`config.mk`:
```
export PLATFORM = asap7
export DESIGN_NAME = bitty_fetch_flat
export DESIGN_NICKNAME = d
export VERILOG_FILES = /design/src/rtl/bitty_fetch_if.sv /design/src/rtl/bitty_fetch.sv /design/src/flat_wrapper.sv
export SDC_FILE = /design/constraint.sdc
export NUM_CORES = 1
export LEC_CHECK = 0
export ABC_AREA = 1
export BUFFER_PORTS_ARGS = -buffer_cell BUFx2_ASAP7_75t_R
export CORE_MARGIN = 1
export CORE_UTILIZATION = 49
export CORNER = BC
export CTS_BUF_LIST = BUFx16f_ASAP7_75t_R
export CTS_CLUSTER_SIZE = 30
export DETAILED_ROUTE_END_ITERATION = 10
export PLACE_DENSITY = 0.79
export SYNTH_ARGS = -nofsm -noshare
export SYNTH_HDL_FRONTEND = slang
export SYNTH_SLANG_ARGS = --single-unit
```
`constraint.sdc`:
```
# times in ps, capacitances in fF
create_clock -name clk -period 240 [get_ports clk]
set_input_delay 24 -clock clk [delete_from_list [all_inputs] [get_ports clk]]
set_output_delay 24 -clock clk [all_outputs]
set_load 5 [all_outputs]
```
`src/rtl/bitty_fetch_if.sv`:
```
// Signal bundle between the bitty fetch unit and its environment:
// start/stop control, instruction memory read port, core launch/done and status.
interface bitty_fetch_if #(
    parameter int ADDR_W = 8
);
    logic              start;
    logic              stop;
    logic [ADDR_W-1:0] start_addr;
    logic [ADDR_W-1:0] last_addr;
    logic [ADDR_W-1:0] mem_addr;
    logic              mem_req;
    logic [15:0]       mem_rdata;
    logic              mem_valid;
    logic [15:0]       instruction;
    logic              run;
    logic              done;
    logic [ADDR_W-1:0] pc;
    logic              busy;
    logic              halted;
    logic              error;
    logic [15:0]       instr_count;

    modport master (
        input  start, stop, start_addr, last_addr, mem_rdata, mem_valid, done,
        output mem_addr, mem_req, instruction, run, pc, busy, halted, error, instr_count
    );

    modport slave (
        output start, stop, start_addr, last_addr, mem_rdata, mem_valid, done,
        input  mem_addr, mem_req, instruction, run, pc, busy, halted, error, instr_count
    );
endinterface

```
`src/rtl/bitty_fetch.sv`:
```
// Instruction fetch/sequencer for the bitty core: fetches one word, pulses run,
// waits for done (with a watchdog) and steps the PC until last_addr or a stop.
module bitty_fetch #(
    parameter int ADDR_W  = 8,
    parameter int TIMEOUT = 64
) (
    input  logic          clk,
    input  logic          rst,
    bitty_fetch_if.master bus
);
    localparam int WD_W = (TIMEOUT > 2) ? $clog2(TIMEOUT) : 1;

    typedef enum logic [2:0] {
        S_IDLE,
        S_FETCH,
        S_ISSUE,
        S_WAIT,
        S_NEXT
    } state_t;

    state_t            r_state;
    logic [ADDR_W-1:0] r_pc;
    logic [ADDR_W-1:0] r_last;
    logic [15:0]       r_instr;
    logic [15:0]       r_cnt;
    logic              r_req;
    logic              r_run;
    logic              r_halted;
    logic              r_error;
    logic              r_stop_pend;
    logic [WD_W-1:0]   r_wdog;

    logic [WD_W-1:0]   w_wdog_nxt;
    logic              w_busy;

    assign w_busy     = (r_state != S_IDLE);
    assign w_wdog_nxt = r_wdog + 1'b1;

    always_ff @(posedge clk or negedge rst) begin
        if (!rst) begin
            r_state     <= S_IDLE;
            r_pc        <= '0;
            r_last      <= '0;
            r_instr     <= '0;
            r_cnt       <= '0;
            r_req       <= 1'b0;
            r_run       <= 1'b0;
            r_halted    <= 1'b0;
            r_error     <= 1'b0;
            r_stop_pend <= 1'b0;
            r_wdog      <= '0;
        end else begin
            r_run <= 1'b0;
            // stop only arms while a program is running; IDLE start clears it below
            if (w_busy && bus.stop) begin
                r_stop_pend <= 1'b1;
            end
            case (r_state)
                S_IDLE: begin
                    if (bus.start) begin
                        r_pc        <= bus.start_addr;
                        r_last      <= bus.last_addr;
                        r_cnt       <= '0;
                        r_halted    <= 1'b0;
                        r_error     <= 1'b0;
                        r_stop_pend <= 1'b0;
                        r_req       <= 1'b1;
                        r_state     <= S_FETCH;
                    end
                end
                S_FETCH: begin
                    if (bus.mem_valid) begin
                        r_instr <= bus.mem_rdata;
                        r_req   <= 1'b0;
                        r_run   <= 1'b1;
                        r_state <= S_ISSUE;
                    end
                end
                S_ISSUE: begin
                    r_wdog  <= '0;
                    r_state <= S_WAIT;
                end
                S_WAIT: begin
                    if (bus.done) begin
                        r_cnt   <= r_cnt + 16'd1;
                        r_state <= S_NEXT;
                    end else if (w_wdog_nxt == WD_W'(TIMEOUT - 1)) begin
                        // pc is left on the hung instruction for post-mortem
                        r_error <= 1'b1;
                        r_state <= S_IDLE;
                    end else begin
                        r_wdog <= w_wdog_nxt;
                    end
                end
                S_NEXT: begin
                    if ((r_pc == r_last) || r_stop_pend) begin
                        r_halted <= 1'b1;
                        r_state  <= S_IDLE;
                    end else begin
                        r_pc    <= r_pc + 1'b1;
                        r_req   <= 1'b1;
                        r_state <= S_FETCH;
                    end
                end
                default: r_state <= S_IDLE;
            endcase
        end
    end

    assign bus.mem_addr    = r_pc;
    assign bus.mem_req     = r_req;
    assign bus.instruction = r_instr;
    assign bus.run         = r_run;
    assign bus.pc          = r_pc;
    assign bus.busy        = w_busy;
    assign bus.halted      = r_halted;
    assign bus.error       = r_error;
    assign bus.instr_count = r_cnt;
endmodule

```
`src/flat_wrapper.sv`:
```
// flat-port wrapper written by rule: the top's interface ports become plain ports
module bitty_fetch_flat 
#(
    parameter int ADDR_W  = 8,
    parameter int TIMEOUT = 64
)
  (clk, rst, bus_start, bus_stop, bus_start_addr, bus_last_addr, bus_mem_rdata, bus_mem_valid, bus_done, bus_mem_addr, bus_mem_req, bus_instruction, bus_run, bus_pc, bus_busy, bus_halted, bus_error, bus_instr_count);
  bitty_fetch_if #(.ADDR_W(ADDR_W)) bus_i ();
  input  logic clk;
  input  logic rst;
  input wire logic [$bits(bus_i.start)-1:0] bus_start;
  input wire logic [$bits(bus_i.stop)-1:0] bus_stop;
  input wire logic [$bits(bus_i.start_addr)-1:0] bus_start_addr;
  input wire logic [$bits(bus_i.last_addr)-1:0] bus_last_addr;
  input wire logic [$bits(bus_i.mem_rdata)-1:0] bus_mem_rdata;
  input wire logic [$bits(bus_i.mem_valid)-1:0] bus_mem_valid;
  input wire logic [$bits(bus_i.done)-1:0] bus_done;
  output wire logic [$bits(bus_i.mem_addr)-1:0] bus_mem_addr;
  output wire logic [$bits(bus_i.mem_req)-1:0] bus_mem_req;
  output wire logic [$bits(bus_i.instruction)-1:0] bus_instruction;
  output wire logic [$bits(bus_i.run)-1:0] bus_run;
  output wire logic [$bits(bus_i.pc)-1:0] bus_pc;
  output wire logic [$bits(bus_i.busy)-1:0] bus_busy;
  output wire logic [$bits(bus_i.halted)-1:0] bus_halted;
  output wire logic [$bits(bus_i.error)-1:0] bus_error;
  output wire logic [$bits(bus_i.instr_count)-1:0] bus_instr_count;
  assign bus_i.start = bus_start;
  assign bus_i.stop = bus_stop;
  assign bus_i.start_addr = bus_start_addr;
  assign bus_i.last_addr = bus_last_addr;
  assign bus_i.mem_rdata = bus_mem_rdata;
  assign bus_i.mem_valid = bus_mem_valid;
  assign bus_i.done = bus_done;
  assign bus_mem_addr = bus_i.mem_addr;
  assign bus_mem_req = bus_i.mem_req;
  assign bus_instruction = bus_i.instruction;
  assign bus_run = bus_i.run;
  assign bus_pc = bus_i.pc;
  assign bus_busy = bus_i.busy;
  assign bus_halted = bus_i.halted;
  assign bus_error = bus_i.error;
  assign bus_instr_count = bus_i.instr_count;
  bitty_fetch #(.ADDR_W(ADDR_W), .TIMEOUT(TIMEOUT)) u_core (.clk(clk), .rst(rst), .bus(bus_i));
endmodule
```
==> results of run 1 <==
==> cell usage after synthesis (6+ instances only) <==
| library cell | number |
|---|---|
| AND3x1 | 29 |
| BUFx3 | 6 |
| BUFx2 | 14 |
| XOR2x2 | 16 |
| XNOR2x2 | 8 |
| NOR3x1 | 6 |
| OAI21x1 | 28 |
| AND2x2 | 13 |
| NOR2x1 | 41 |
| DFFASRHQNx1 | 62 |
| NAND2x1 | 49 |
| AO21x1 | 39 |
| AOI21x1 | 9 |
| INVx1 | 64 |
==> stage by stage <==
stage                     power (mW)  hold slack, ps  instance area [µm²]  utilization [%]  std cells
after floorplan                1.702           7.097                58.70                -        479
after global placement         1.893           39.11                66.51            59.38        634
after detailed placement       1.909           39.22                66.51            59.38        634
after CTS                      2.448           1.081                69.82            62.33        650
after global routing           2.518          0.2554                70.12            62.59        654
final                          2.438          0.6765                70.12            62.59        654
==> final timing paths <==
| kind | startpoint | end | slack [ps] | depth (start not counted) |
|---|---|---|---|---|
| max in group asynchronous | rst | u_core.r_wdog[1] | 209 | 2 |
| worst min-delay path | rst | u_core.bus.mem_addr[2] | 0.7 | 2 |
| min in group clk | bus_last_addr[6] | u_core.r_last[6] | 2 | 2 |
| worst max-delay path | u_core.r_state[2] | u_core.bus.instr_count[8] | 29 | 7 |
| worst max register to register | u_core.r_state[2] | u_core.bus.instr_count[8] | 29 | 7 |
| worst min register to register | u_core.bus.instr_count[6] | u_core.bus.instr_count[6] | 45 | 1 |
==> layout by cell type, fill, tap and decap left out, drive strengths merged <==
| master | instances |
|---|---|
| BUF | 113 |
| INV | 76 |
| DFFASRHQN | 62 |
| TIEHI | 62 |
| NAND2 | 53 |
| NOR2 | 44 |
| AO21 | 39 |
| AND3 | 30 |
| OAI21 | 28 |
| XOR2 | 16 |
| AND2 | 14 |
| AOI21 | 9 |
| XNOR2 | 8 |
| NOR3 | 6 |
| OA21 | 4 |
| NAND3 | 3 |
| OR4 | 2 |
| AOI211 | 2 |
| AO22 | 1 |
| OR2 | 1 |
| AND4 | 1 |
| AO32 | 1 |
| OR3 | 1 |
==> power groups by stage <==
stage               combinational, mW  sequential [mW]  clock, mW
floorplan                        1.07            0.631          0
global placement                 1.23            0.666          0
detailed placement               1.24            0.669          0
CTS                              1.24            0.664      0.540
global route                     1.29            0.675      0.554
finish                           1.24            0.664      0.535
==> per-layer routing <==
| layer | global-route usage (%) | vias up | routed length, µm |
|---|---|---|---|
| M7 | 0 | - | 0 |
| M6 | 0 | 0 | 0 |
| M5 | 3.042 | 0 | 52 |
| M4 | 3.607 | 58 | 100 |
| M3 | 18.55 | 228 | 572 |
| M2 | 17.72 | 2120 | 387 |
| M1 | - | 1543 | - |
==> state kept, by name (all words and copies together), names as in the netlist, 3 cells and up <==
name and cells:
u_core.bus.instr_count 16, u_core.bus.instruction 16, u_core.bus.mem_addr 8, u_core.r_last 8
u_core.r_wdog 6, u_core.r_state 3
==> cells by family after synthesis <==
logic type	Yosys count	synth area share, %
compound gates	84	15.59
xor+xnor	24	6.870
buf+inv	92	9.029
flops	62	41.95
other cells	1	0.07806
simple gates	155	26.49
==> critical path, delay by kind of cell, from the launching register on <==
kind	cells	cell delay (ps)
flip-flops	1	54
AND/OR/NAND/NOR	7	138
==> area by class of cell <==
cell class | instances | area (µm²)
Timing Repair Buffer | 104 | 7.786
Tie cell | 62 | 2.712
Tap cell | 78 | 2.274
Clock inverter | 7 | 0.4228
Inverter | 69 | 3.106
Clock buffer | 9 | 2.887
Sequential cell | 62 | 23.50
Multi-Input combinational cell | 263 | 27.43
Fill cell | 571 | 41.90
==> impl_metrics.env, run 1 <==
export IMPL_dr_pass1_iters=4
export IMPL_ios=91
export IMPL_endpoint_kind="register"
export IMPL_synth_area_top_cells="DFFASRHQNx1 (42%), NAND2x1 (7.7%), NOR2x1 (6.4%)"
export IMPL_drc=0
export IMPL_clockPowerShare_pct=21.9
export IMPL_power_switching_mw=1.030
export IMPL_cts_hold_fix_buffers=0
export IMPL_cts_setup_buffers=0
export IMPL_ctsResizeCount=0
export IMPL_switching_share_pct=42.24
export IMPL_syn_to_final_growth_pct=25.14
export IMPL_numClockSinks=62
export IMPL_ys_types=32
export IMPL_initial_core_util_pct=50.02
export IMPL_wl_per_cell_um=1.700
export IMPL_ys_warn_count=1
export IMPL_gr_total_overflow=0
export IMPL_avgSynthCellArea_um2=0.1340
export IMPL_numPortBuffers=90
export IMPL_numCtsBuffers=9
export IMPL_ys_seq_elements=62
export IMPL_root_buffer="BUFx16f"
export IMPL_dp_worst_setup_slack_ps=32.50
export IMPL_finClkSkew_ps=4.338
export IMPL_critPathLaunchType="register"
export IMPL_ir_worst_vdd_mv=15.28
export IMPL_critPathKind="register to register"
export IMPL_ys_seq_area_share_pct=41.95
export IMPL_grt_pass1_vias=3944
export IMPL_clk_pin_slew_worst_paths_ps=8
export IMPL_ys_async_sr_fraction_pct=100.0
export IMPL_max_freq_mhz=4737
export IMPL_finalCritPeriodShare_pct=87.96
export IMPL_slew_violations=0
export IMPL_core_um2=112.0
export IMPL_die_w_um=12.69
export IMPL_grtUsageTotal_pct=8.790
export IMPL_synth_area_um2=56.03
export IMPL_drv_cap=0
export IMPL_h_tree_depth=3
export IMPL_hold_class="primary input to asynchronous set/reset pin"
export IMPL_max_stage_delay_ps=54
export IMPL_first_iter_violations=72
export IMPL_place_congestion=0.5397
export IMPL_worstMarginPinSlew_ps=93.28
export IMPL_cp_max_fo=7
export IMPL_tns_ps=0
export IMPL_die_height_um=12.69
export IMPL_status="completed"
export IMPL_via_per_inst=6.038
export IMPL_path_cells="AND3x1 > NAND2x1 > NAND2x2 > NAND2x2 > NOR2x1 > NOR2x1 > NOR3x1"
export IMPL_num_vias=3949
export IMPL_arrival_ps=233
export IMPL_synthFlopType="DFFASRHQNx1"
export IMPL_intPower_mw=1.408
export IMPL_required_ps=261
export IMPL_relSlewSlack_pct=70.85
export IMPL_leakagePower_nw=35.40
export IMPL_postLayoutSetupSlackWorst_ps=28.89
export IMPL_seq_power_share_pct=27.2
export IMPL_hold_violations=0
export IMPL_synth_top_cell_area_share_pct=41.95
export IMPL_insertedDiodeCount=0
export IMPL_cellPowerDensity_nw_per_um2=34780
export IMPL_dieArea_um2=161.1
export IMPL_grt_pass1_wl_um=1830
export IMPL_dp_hpwl_um=878.4
export IMPL_period_minus_slack_ps=211.1
export IMPL_wirelength_um=1112
export IMPL_num_rows=39
export IMPL_slowest_stage="DFFASRHQNx1"
export IMPL_grt_max_degree=63
export IMPL_cts_max_path_buffers=2
export IMPL_yosys_area_top_type="DFFASRHQNx1"
export IMPL_setup_viol=0
export IMPL_ant_nets=0
export IMPL_nets=609
export IMPL_p_comb_share_pct=50.8
export IMPL_rsz0062_at_grt="false"
export IMPL_syn_inst=418
export IMPL_insertion_delay_ps=38
export IMPL_layout_drive_gt1_share_pct=30.56
export IMPL_cts_tree="built"
Power figures use the tool's default switching activity.
==> run 2: changes to the inputs <==
--- a/config.mk
+++ b/config.mk
@@ -6,14 +6,14 @@
 export NUM_CORES = 1
 export LEC_CHECK = 0
 export ABC_AREA = 1
-export BUFFER_PORTS_ARGS = -buffer_cell BUFx2_ASAP7_75t_R
 export CORE_MARGIN = 1
 export CORE_UTILIZATION = 49
 export CORNER = BC
 export CTS_BUF_LIST = BUFx16f_ASAP7_75t_R
 export CTS_CLUSTER_SIZE = 30
 export DETAILED_ROUTE_END_ITERATION = 10
-export PLACE_DENSITY = 0.79
+export DONT_BUFFER_PORTS = 1
+export PLACE_DENSITY = 0.67
 export SYNTH_ARGS = -nofsm -noshare
 export SYNTH_HDL_FRONTEND = slang
 export SYNTH_SLANG_ARGS = --single-unit
==> constraint.sdc (replaced) <==
# times in ps, capacitances in fF
create_clock -name clk -period 250 [get_ports clk]
set_input_delay 25 -clock clk [delete_from_list [all_inputs] [get_ports clk]]
set_output_delay 25 -clock clk [all_outputs]
set_load 5 [all_outputs]
==> impl_metrics.env, run 2 (same netlist as run 1, synthesis figures left out) <==
export IMPL_status="completed"
export IMPL_gr_total_overflow=0
export IMPL_final_common_cell="INVx1"
export IMPL_first_iter_violations=45
export IMPL_path_buf_inv=2
export IMPL_clockPowerShare_pct=23.3
export IMPL_tns_ps=0
export IMPL_dieArea_um2=161.1
export IMPL_critPathLaunchType="register"
export IMPL_seq_power_share_pct=29.0
export IMPL_rrSetupSlack_ps=40
export IMPL_cts_tree="built"
export IMPL_setup_viol=0
export IMPL_finish_instance_area_um2=65.35
export IMPL_arrival_ps=239
export IMPL_numPortBuffers=0
export IMPL_drv_cap=0
export IMPL_clk_pin_slew_worst_paths_ps=9
export IMPL_max_stage_delay_ps=53
export IMPL_placed_cells=545
export IMPL_numClockSinks=62
export IMPL_p_comb_share_pct=47.7
export IMPL_rsz0062_at_grt="false"
export IMPL_min_path_cells=4
export IMPL_cts_setup_buffers=0
export IMPL_die_w_um=12.69
export IMPL_nets=544
export IMPL_hold_violations=0
export IMPL_ios=91
export IMPL_slew_violations=0
export IMPL_cellPowerDensity_nw_per_um2=33890
export IMPL_numCtsBuffers=9
export IMPL_hp_start="bus_start_addr[6]"
export IMPL_ir_worst_vdd_mv=16.51
export IMPL_hold_class="primary input to register"
export IMPL_syn_to_final_growth_pct=16.63
export IMPL_slowest_stage="DFFASRHQNx1"
export IMPL_finalCritPeriodShare_pct=84.01
export IMPL_grt_max_degree=63
export IMPL_place_area_um2=59.98
export IMPL_power_switching_mw=0.9515
export IMPL_stdcell_count=589
export IMPL_critPathKind="register to register"
export IMPL_num_vias=3708
export IMPL_cts_max_path_buffers=2
export IMPL_h_tree_depth=3
export IMPL_postLayoutSetupSlackWorst_ps=39.98
export IMPL_cp_max_fo=10
export IMPL_die_height_um=12.69
export IMPL_ctsResizeCount=0
export IMPL_endpoint_kind="register"
export IMPL_wl_per_cell_um=1.761
export IMPL_grt_pass1_wl_um=1676
export IMPL_grtUsageTotal_pct=8.052
export IMPL_place_congestion=0.5277
export IMPL_intPower_mw=1.263
export IMPL_num_rows=39
export IMPL_r2r_start="u_core.r_state[1]"
export IMPL_layout_drive_gt1_share_pct=21.53
export IMPL_dp_hpwl_um=781.1
export IMPL_cp_num_cells=8
export IMPL_root_buffer="BUFx16f"
export IMPL_initial_core_util_pct=50.02
export IMPL_finClkSkew_ps=3.171
export IMPL_insertion_delay_ps=37
export IMPL_worstMarginPinSlew_ps=215.5
export IMPL_relSlewSlack_pct=32.65
export IMPL_reg2reg_depth=8
export IMPL_wirelength_um=1037
export IMPL_insertedDiodeCount=0
export IMPL_period_minus_slack_ps=210.0
export IMPL_switching_share_pct=42.96
export IMPL_max_freq_mhz=4762
export IMPL_dr_pass1_iters=4
export IMPL_critPathLaunch="u_core.r_state[1]"
export IMPL_cp_top_family="simple AND/OR/NAND/NOR gates"
export IMPL_dp_worst_setup_slack_ps=41.55
export IMPL_core_um2=112.0
export IMPL_grt_pass1_vias=3549
export IMPL_ant_nets=0
export IMPL_layout_common_cells="INVx1 (65), DFFASRHQNx1 (62), TIEHIx1 (62), NAND2x1 (49), NOR2x1 (41)"
export IMPL_leakagePower_nw=32.14
export IMPL_path_cells="INVx2 > AND3x1 > BUFx3 > NAND2x1 > NOR2x2 > NOR2x2 > NAND2x1 > OAI21x1"
export IMPL_drc=0
export IMPL_required_ps=279
export IMPL_via_per_inst=6.295
run 2: routing by layer:
metal / routed length (µm) / global-route usage (%) / share of wire (%) / vias up
M1: - / - / - / 1413
M2: 369 / 16.77 / 36 / 2003
M3: 512 / 16.41 / 49 / 209
M4: 82 / 2.380 / 7.9 / 83
M5: 73 / 3.929 / 7.0 / 0
M6: 0 / 0 / 0 / 0
M7: 0 / 0 / 0 / -
run 2: stage by stage:
step / hold WS (ps) / power [mW] / utilization [%]
after floorplan: 8.097 / 1.634 / -
after global placement: 9.558 / 1.678 / 53.55
after detailed placement: 9.339 / 1.688 / 53.55
after CTS: 0.9099 / 2.226 / 58.34
after global routing: 0.7758 / 2.286 / 58.34
final: 1.481 / 2.215 / 58.34
run 2: path summary, 6_finish.rpt:
kind | end
min in group asynchronous | u_core.r_last[3]
worst min-delay path | u_core.bus.mem_addr[6]
worst max-delay path | u_core.r_wdog[2]
worst max register to register | u_core.r_wdog[2]
worst min register to register | u_core.bus.instr_count[6]
max in group asynchronous | u_core.r_wdog[2]
run 2: timing repair:
action	4_1_cts	5_1_grt
endpoints found under the hold margin	90	0
setup endpoints to repair	0	0
hold buffers	28	0
run 2: power groups by stage:
stage / logic [mW] / registers, mW / clock network, mW
5_1_grt: 1.10 / 0.653 / 0.532
3_5_place_dp: 1.04 / 0.647 / 0
3_3_place_gp: 1.03 / 0.645 / 0
6_report: 1.06 / 0.642 / 0.517
4_1_cts: 1.06 / 0.643 / 0.520
2_1_floorplan: 1.03 / 0.606 / 0
run 2: final cells by class:
type,instances,area (µm²)
clock buffer,9,2.887
clock inverter,7,0.4374
fill,613,46.67
inverter,69,3.106
multi-input combinational,263,27.43
sequential,62,23.50
tap,78,2.274
tie,62,2.712
timing repair buffer,39,3.003
run 2: worst min-delay path, cell delays in order:
cell and delay (ps):
NAND2x1 7, OAI21x1 6, NAND2x1 6, NAND2x1 5
==> run 3: changes to the inputs <==
--- a/config.mk
+++ b/config.mk
@@ -13,7 +13,7 @@
 export CTS_CLUSTER_SIZE = 30
 export DETAILED_ROUTE_END_ITERATION = 10
 export DONT_BUFFER_PORTS = 1
-export PLACE_DENSITY = 0.67
+export PLACE_DENSITY = 0.7
 export SYNTH_ARGS = -nofsm -noshare
 export SYNTH_HDL_FRONTEND = slang
 export SYNTH_SLANG_ARGS = --single-unit
==> constraint.sdc (replaced) <==
# times in ps, capacitances in fF
create_clock -name clk -period 169 [get_ports clk]
set_input_delay 16.9 -clock clk [delete_from_list [all_inputs] [get_ports clk]]
set_output_delay 16.9 -clock clk [all_outputs]
set_load 5 [all_outputs]
==> impl_metrics.env, run 3 (same netlist as run 1, synthesis figures left out) <==
export IMPL_root_buffer="BUFx16f"
export IMPL_wl_m3_um=585
export IMPL_grt_max_degree=63
export IMPL_slew_violations=0
export IMPL_grt_pass1_wl_um=1833
export IMPL_finish_instance_area_um2=77.77
export IMPL_max_freq_mhz=5510
export IMPL_setup_viol=25
export IMPL_slowest_stage="DFFASRHQNx1"
export IMPL_place_area_um2=67.32
export IMPL_max_stage_delay_ps=53
export IMPL_required_ps=190
export IMPL_grtUsageTotal_pct=8.732
export IMPL_worstMarginPinSlew_ps=221.8
export IMPL_die_height_um=12.69
export IMPL_wl_per_cell_um=1.646
export IMPL_hold_class="primary input to register"
export IMPL_status="complete, but fails checks"
export IMPL_numClockSinks=62
export IMPL_period_minus_slack_ps=181.5
export IMPL_first_iter_violations=73
export IMPL_stdcell_count=700
export IMPL_drv_cap=0
export IMPL_grt_pass1_vias=4003
export IMPL_postLayoutSetupSlackWorst_ps=-12.50
export IMPL_finalCritPeriodShare_pct=107.4
export IMPL_numCtsBuffers=9
export IMPL_endpoint_kind="register"
export IMPL_cp_common_cell="OAI21x1"
export IMPL_path_buf_inv=1
export IMPL_core_um2=112.0
export IMPL_gr_total_overflow=0
export IMPL_critPathKind="register to register"
export IMPL_arrival_ps=203
export IMPL_layout_common_cells="BUFx3 (86), DFFASRHQNx1 (62), TIEHIx1 (62), INVx1 (56), BUFx2 (43)"
export IMPL_layout_drive_gt1_share_pct=40.51
export IMPL_ir_worst_vdd_mv=24.46
export IMPL_path_cells="XOR2x2 > NOR2x1 > NAND2x1 > OAI21x1 > OAI21x1 > BUFx6f > NAND2x1 > OAI21x1"
export IMPL_critPathLaunchType="register"
export IMPL_placed_cells=619
export IMPL_hold_violations=0
export IMPL_syn_to_final_growth_pct=38.80
export IMPL_finClkSkew_ps=3.805
export IMPL_drc=0
export IMPL_place_congestion=0.5300
export IMPL_cp_top_family="flip-flops"
export IMPL_rsz0062_at_grt="true"
export IMPL_dieArea_um2=161.1
export IMPL_nets=655
export IMPL_num_rows=39
export IMPL_cp_max_fo=6
export IMPL_clk_pin_slew_worst_paths_ps=9
export IMPL_via_per_inst=6.039
export IMPL_insertedDiodeCount=0
export IMPL_cts_max_path_buffers=2
export IMPL_final_common_cell="BUFx3"
export IMPL_initial_core_util_pct=50.02
export IMPL_dr_wl_m4_um=90
export IMPL_die_w_um=12.69
export IMPL_cts_tree="built"
export IMPL_leakagePower_nw=46.12
export IMPL_h_tree_depth=3
export IMPL_relSlewSlack_pct=30.70
export IMPL_insertion_delay_ps=38
export IMPL_violations="negative setup slack"
export IMPL_cellPowerDensity_nw_per_um2=49670
export IMPL_numPortBuffers=0
export IMPL_num_vias=4227
export IMPL_ant_nets=0
export IMPL_wl_m2_um=422
export IMPL_ios=91
export IMPL_wirelength_um=1152
export IMPL_dr_pass1_iters=2
export IMPL_dp_hpwl_um=834.3
==> run 3: cell types whose count changed in the layout (fill, tap and decap cells not counted), sizes merged <==
cell	before	now
NOR2	44	45
BUF	48	158
==> run 3: path summary, 6_finish.rpt <==
check                                     startpoint                    endpoint  slack (ps)  depth (start not counted)
max                           u_core.bus.mem_addr[3]      u_core.bus.mem_addr[7]         -12                          8
min                                 bus_mem_rdata[0]   u_core.bus.instruction[0]           2                          3
max reg2reg                   u_core.bus.mem_addr[3]      u_core.bus.mem_addr[7]         -12                          8
min reg2reg                u_core.bus.instr_count[2]   u_core.bus.instr_count[2]          46                          1
max in group asynchronous                        rst  u_core.bus.instr_count[14]         100                          1
min in group asynchronous                        rst   u_core.bus.instruction[4]          18                          1
==> run 3: area by class of cell <==
class,count,area (µm²)
fill,584,34.25
multi-input combinational,264,28.99
sequential,62,23.50
timing repair buffer,149,13.56
inverter,69,3.353
clock buffer,9,2.887
tie,62,2.712
tap,78,2.274
clock inverter,7,0.4957
==> run 3: power by group <==
part           internal [mW]  total, mW  switching (mW)
Clock                  0.500      0.780           0.280
Combinational           1.03       2.20            1.17
Sequential             0.746      0.883           0.137
==> run 3: per-layer routing <==
| layer | share of wire (%) | GRT usage [%] |
|---|---|---|
| M7 | 0 | 0 |
| M6 | 0 | 0 |
| M5 | 4.6 | 2.966 |
| M4 | 7.8 | 3.264 |
| M3 | 51 | 17.62 |
| M2 | 37 | 18.93 |
==> run 3: stage by stage <==
stage,utilization [%],setup WS (ps),power [mW],hold slack (ps),setup TNS [ps]
after floorplan,-,-21.60,2.459,-0.003497,-339.7
after global placement,60.09,-9.569,2.804,1.419,-176.3
after detailed placement,60.09,-13.33,2.828,1.941,-253.0
after CTS,67.25,-10.63,3.741,1.750,-117.2
after global routing,69.43,-17.36,3.975,1.706,-331.4
final,69.43,-12.50,3.863,2.285,-188.2
==> run 3: worst min-delay path, cell delays in order <==
cell,delay (ps)
BUFx2,10
AND3x1,11
AO21x1,13
==> run 3: repair_timing <==
action,CTS,global route
pin swaps,16,36
cloned,2,2
setup buffers,9,9
gates resized for setup,17,35
hold buffers,43,0
endpoints found under the setup margin,34,46
hold endpoints to repair,97,0
